## config.mk

```make
export PLATFORM = asap7
export DESIGN_NAME = stopwatch_timer_core
export DESIGN_NICKNAME = d
export VERILOG_FILES = /design/src/rtl/stopwatch_timer_core.sv
export SDC_FILE = /design/constraint.sdc
export NUM_CORES = 1
export LEC_CHECK = 0
export ABC_AREA = 1
export BUFFER_PORTS_ARGS = -buffer_cell BUFx2_ASAP7_75t_R
export CAP_MARGIN = 20
export CORE_UTILIZATION = 50
export CORNER = BC
export CTS_CLUSTER_SIZE = 30
export DETAILED_ROUTE_END_ITERATION = 10
export PLACE_DENSITY = 0.71
export SYNTH_ARGS = -nofsm -noshare
export SYNTH_HDL_FRONTEND = slang
export SYNTH_SLANG_ARGS = --single-unit
```

## constraint.sdc

```tcl
# times in ps, capacitances in fF
create_clock -name clk -period 240 [get_ports clk]
set_input_delay 12 -clock clk [delete_from_list [all_inputs] [get_ports clk]]
set_output_delay 12 -clock clk [all_outputs]
set_load 10 [all_outputs]
```

## src/rtl/stopwatch_timer_core.sv

```systemverilog
// stopwatch_timer_core: BCD MM:SS stopwatch / countdown with expiry flag,
// configurable minute ceiling, toggle pause, per-field adjust and lap hold.
module stopwatch_timer_core #(
   parameter int unsigned MAX_MIN = 99
) (
   input  logic       clk,
   input  logic       reset,
   input  logic       tick_run,
   input  logic       tick_adj,
   input  logic       pause_btn,
   input  logic       lap_btn,
   input  logic [1:0] adjust,
   input  logic       select,
   input  logic       dir,
   output logic [3:0] min1,
   output logic [3:0] min0,
   output logic [3:0] sec1,
   output logic [3:0] sec0,
   output logic       paused,
   output logic       held,
   output logic       expired
);

   typedef enum logic [1:0] {
      PAUSED  = 2'd0,
      RUNNING = 2'd1,
      EXPIRED = 2'd2
   } state_t;

   localparam logic [3:0] MAX_M1 = 4'(MAX_MIN / 10);
   localparam logic [3:0] MAX_M0 = 4'(MAX_MIN % 10);
   localparam logic [7:0] MAX_MM = {MAX_M1, MAX_M0};

   state_t     state_q;
   logic [7:0] min_q, min_d;   // {tens, ones} BCD
   logic [7:0] sec_q, sec_d;
   logic [7:0] lap_min_q, lap_sec_q;
   logic       held_q, paused_q, expired_q;

   logic [7:0] min_inc, min_dec, sec_inc, sec_dec;
   logic       adj_apply, run_tick, at_low;

   assign adj_apply = tick_adj && (adjust != 2'b00);
   assign run_tick  = tick_run && (adjust == 2'b00) && (state_q == RUNNING);
   // Down-count reaching or already at 00:00 on this tick means expiry.
   assign at_low    = (min_q == 8'h00) && ((sec_q == 8'h00) || (sec_q == 8'h01));

   // Wrapping single-step neighbours of each field, no inter-field carry.
   always_comb begin
      if (min_q == MAX_MM)        min_inc = '0;
      else if (min_q[3:0] == 4'd9) min_inc = {min_q[7:4] + 4'd1, 4'd0};
      else                         min_inc = {min_q[7:4], min_q[3:0] + 4'd1};

      if (min_q == 8'h00)          min_dec = MAX_MM;
      else if (min_q[3:0] == 4'd0) min_dec = {min_q[7:4] - 4'd1, 4'd9};
      else                         min_dec = {min_q[7:4], min_q[3:0] - 4'd1};

      if (sec_q == 8'h59)          sec_inc = '0;
      else if (sec_q[3:0] == 4'd9) sec_inc = {sec_q[7:4] + 4'd1, 4'd0};
      else                         sec_inc = {sec_q[7:4], sec_q[3:0] + 4'd1};

      if (sec_q == 8'h00)          sec_dec = 8'h59;
      else if (sec_q[3:0] == 4'd0) sec_dec = {sec_q[7:4] - 4'd1, 4'd9};
      else                         sec_dec = {sec_q[7:4], sec_q[3:0] - 4'd1};
   end

   // Next count value: an applied adjust wins over a run tick.
   always_comb begin
      min_d = min_q;
      sec_d = sec_q;
      if (adj_apply) begin
         if (select) begin
            case (adjust)
               2'b01:   sec_d = sec_inc;
               2'b10:   sec_d = sec_dec;
               2'b11:   sec_d = '0;
               default: sec_d = sec_q;
            endcase
         end else begin
            case (adjust)
               2'b01:   min_d = min_inc;
               2'b10:   min_d = min_dec;
               2'b11:   min_d = '0;
               default: min_d = min_q;
            endcase
         end
      end else if (run_tick) begin
         if (!dir) begin
            if (sec_q == 8'h59) begin
               sec_d = '0;
               min_d = min_inc;
            end else begin
               sec_d = sec_inc;
            end
         end else if ((min_q != 8'h00) || (sec_q != 8'h00)) begin
            if (sec_q == 8'h00) begin
               sec_d = 8'h59;
               min_d = min_dec;
            end else begin
               sec_d = sec_dec;
            end
         end
      end
   end

   // State, count, lap and flag registers.
   always_ff @(posedge clk) begin
      if (reset) begin
         state_q   <= PAUSED;
         min_q     <= '0;
         sec_q     <= '0;
         lap_min_q <= '0;
         lap_sec_q <= '0;
         held_q    <= 1'b0;
         paused_q  <= 1'b1;
         expired_q <= 1'b0;
      end else begin
         min_q <= min_d;
         sec_q <= sec_d;

         if (lap_btn) begin
            if (!held_q) begin
               lap_min_q <= min_q;
               lap_sec_q <= sec_q;
               held_q    <= 1'b1;
            end else begin
               held_q    <= 1'b0;
            end
         end

         // pause_btn outranks an expiry on the same tick
         case (state_q)
            PAUSED: begin
               if (pause_btn) begin
                  state_q   <= RUNNING;
                  paused_q  <= 1'b0;
                  expired_q <= 1'b0;
               end
            end
            RUNNING: begin
               if (pause_btn) begin
                  state_q   <= PAUSED;
                  paused_q  <= 1'b1;
                  expired_q <= 1'b0;
               end else if (run_tick && dir && at_low) begin
                  state_q   <= EXPIRED;
                  paused_q  <= 1'b0;
                  expired_q <= 1'b1;
               end
            end
            EXPIRED: begin
               if (pause_btn || adj_apply) begin
                  state_q   <= PAUSED;
                  paused_q  <= 1'b1;
                  expired_q <= 1'b0;
               end
            end
            default: begin
               state_q   <= PAUSED;
               paused_q  <= 1'b1;
               expired_q <= 1'b0;
            end
         endcase
      end
   end

   assign min1    = held_q ? lap_min_q[7:4] : min_q[7:4];
   assign min0    = held_q ? lap_min_q[3:0] : min_q[3:0];
   assign sec1    = held_q ? lap_sec_q[7:4] : sec_q[7:4];
   assign sec0    = held_q ? lap_sec_q[3:0] : sec_q[3:0];
   assign held    = held_q;
   assign paused  = paused_q;
   assign expired = expired_q;

endmodule
```

==> run summary <==
Slew HR = 57.2%
Die H = 11.3 um
Kind of cell adding the most delay to the critical path = simple AND/OR/NAND/NOR gates
Worst Path Max Fanout = 14
Placeable Area = 85.3 um2
YS warnings = 1
CTS Buffer Depth = 2
Ys async rst share = 0%
DRT Pass-1 Iters = 4
Hold wc startpoint = lap_btn
Fillers = 477
Skew final = 3.32 ps
Pwr per Cell Area = 16400 nW/um2
DR vias = 3015
Die Wd = 11.3 um
Vias per cell = 6.29
Clock latency on the worst-skew pair = 39 ps
TNS Setup = 0 ps
Yosys reg bits = 36
Final Max Tran Viols = 0
CTS Buf Count = 5
Clock transition at the registers of the reported paths = 25 ps
Hold path cells = 4
Port bufs = 28
Syn nets = 387
Worst Setup Start Kind = flop
Placed cell count = 470
GRT overflow = 0
Adder-cell share of the synthesized area = 0%
Initial core utilization = 50.9%
Antenna cell count = 0
Tmin final = 218 ps
Multi-input gate area = 29.2 um2
Reg area = 10.5 um2
Area leader, netlist = DFFHQNx1
# DRC = 0
Leak = 28.8 nW
Synth Cell Area = 43.4 um2
Synth top area share = 24.2%
DP HPWL = 611 um
Unique masters post-synth = 27
Drt total wl = 783 um
Buffers & Inverters on Critical Path = 1
Worst vdd ir = 3520 uV
Max incr delay on CP = 60 ps
Final GP Congestion = 0.587
Crit path cell chain = NAND2x2 -> NOR2x2 -> BUFx3 -> AOI21x1 -> AOI21x1 -> NAND2x2 -> NOR2x1 -> NOR2x1
Most frequent cell after synthesis = NOR2x1
Xor/xnor share of the synthesized area = 3.32%
Final setup fails = 0
Post-route clock period utilization = 91.0%
Compound-cell area share of the yosys netlist = 28.8%
CTS tree = done
Required time of the critical path = 271 ps
Slowest CP cell = DFFHQNx1
Die ar. = 128 um2
Final Hold Fails = 0
Clock tree sinks = 36
GRT Util Overall = 7.95%
Seq/Total Area, Yosys = 24.2%
Layout area overhead = 10.2%
Post-synthesis simple-gate area fraction = 35.1%
Synth Area per Inst = 0.115 um2
Post-synthesis cell count = 377
Actual slew at the worst max-slew pin = 137 ps
Number of global-route vias before repair = 2939
CP Data Arrival Time = 250 ps
Crit path kind = reg2reg
Site Rows = 34
Max-Cap Viols = 0
FMAX = 4.58 GHz
Clock root buffer = BUFx2
Final #Nets = 421
Main combinational cell family by area after synthesis = simple AND/OR/NAND/NOR gates
Worst r2r dst = min_q[6]
Unrepaired setup endpoints after global routing = no
Pin count of the biggest net entering global routing = 35
Synth Flop Type = DFFHQNx1
I/O pins = 29
Worst hold path class = in2reg
Power Total = 0.786 mW
Status = complete, no violations
CTS H-tree lvls = 2
Worst r2r src = sec_q[1]
Post-synth top cells = NOR2x1 (58), NAND2x1 (47), INVx1 (39), OAI21x1 (37)
First-pass GRT wire length = 1310 um
Share of cells above drive strength 1 = 26.3%
Routed Antenna Nets = 0
Worst Reg-to-Reg Cells = 8
CP Capture Type = flop
Top cells by area, synth = DFFHQNx1 (24%), NOR2x1 (12%), OAI21x1 (9.9%)
Starting DRC count in detailed routing = 21
Hold EP = held
Postcts setup bufs = 0
Non-filler cells, final = 479
Final core utilization = 56.1%
R2R setup slack = 22 ps
Wire per inst = 1.63 um
-- layout by cell type (no fill, tap or decap) --
master,netlist,final
NAND2x2,9,9
NOR2x2,7,7
OA21x2,6,6
OR3x1,1,1
BUFx3,4,16
NOR2x1,58,58
BUFx12,0,1
INVx2,2,2
OA211x2,1,1
AOI211x1,1,1
AND3x1,4,4
OAI21x1,37,37
AND2x2,16,16
AO21x1,36,36
INVx1,39,39
NOR3x1,5,5
BUFx2,9,36
AND2x4,2,2
DFFHQNx1,36,36
OR2x2,2,2
AOI21x1,33,33
OAI22x1,2,2
XOR2x2,9,9
NAND3x1,4,4
NAND2x1,47,47
INVx3,1,1
-- metal layers --
metal	share of wire, %	vias to the layer above	track usage (%)	wire, um
M1	-	1270	-	-
M2	42	1640	18.1	329
M3	49	86	16.2	381
M4	7.3	19	2.73	57
M5	1.8	0	1.53	14
M6	0	0	0	0
M7	0	-	0	0
-- worst max path at each step --
stage,start,endpoint,slack (ps),depth (start not counted)
final,sec_q[1],min_q[6],22,8
after global routing,sec_q[1],min_q[7],15,8
after CTS,sec_q[1],min_q[6],25,8
after detailed placement,sec_q[1],min_q[6],24,8
after global placement,sec_q[1],min_q[6],28,8
after floorplan,min_q[2],min_q[3],32,9
-- what timing repair did --
action / in CTS / in global routing
hold buffers: 2 / 0
endpoints found under the hold margin: 2 / 0
resized for setup: 0 / 0
-- power breakdown --
group / internal, mW / switching [mW] / total (mW)
Combinational: 0.134 / 0.237 / 0.371
Sequential: 0.253 / 0.0221 / 0.275
Clock: 0.0616 / 0.0782 / 0.140
Total: 0.449 / 0.337 / 0.786
-- area by class of cell --
type / count / share of cell area, %
clock buffer: 7 / 1.40
sequential: 36 / 21.9
multi-input combinational: 280 / 61.1
timing repair buffer: 46 / 7.50
tap: 68 / 4.14
inverter: 42 / 3.96
-- kinds of logic after synthesis --
kind of cell / Yosys count
simple gates: 155
xor+xnor: 9
flops: 36
buf+inv: 61
compound gates: 116
-- worst register-to-register path, stage delays in order, from the launching register on --
cell,delay (ps)
DFFHQNx1,60
NAND2x2,23
NOR2x2,19
BUFx3,22
AOI21x1,13
AOI21x1,13
NAND2x2,27
NOR2x1,23
NOR2x1,9
-- stage by stage --
stage	setup WS (ps)	hold slack, ps	instance area (um2)
after CTS	25.3	2.09	47.9
final	21.7	3.29	47.9
after global routing	14.7	1.54	47.9
after floorplan	31.5	16.8	43.4
after detailed placement	24.0	35.4	47.0
after global placement	28.0	34.6	47.0
-- flip-flops by register name, indices dropped and copies added (netlist names) --
| name | flops |
|---|---|
| lap_min_q | 8 |
| lap_sec_q | 8 |
| min_q | 8 |
| sec_q | 8 |
| state_q | 2 |
| held | 1 |
| paused | 1 |
Power figures use the tool's default switching activity.
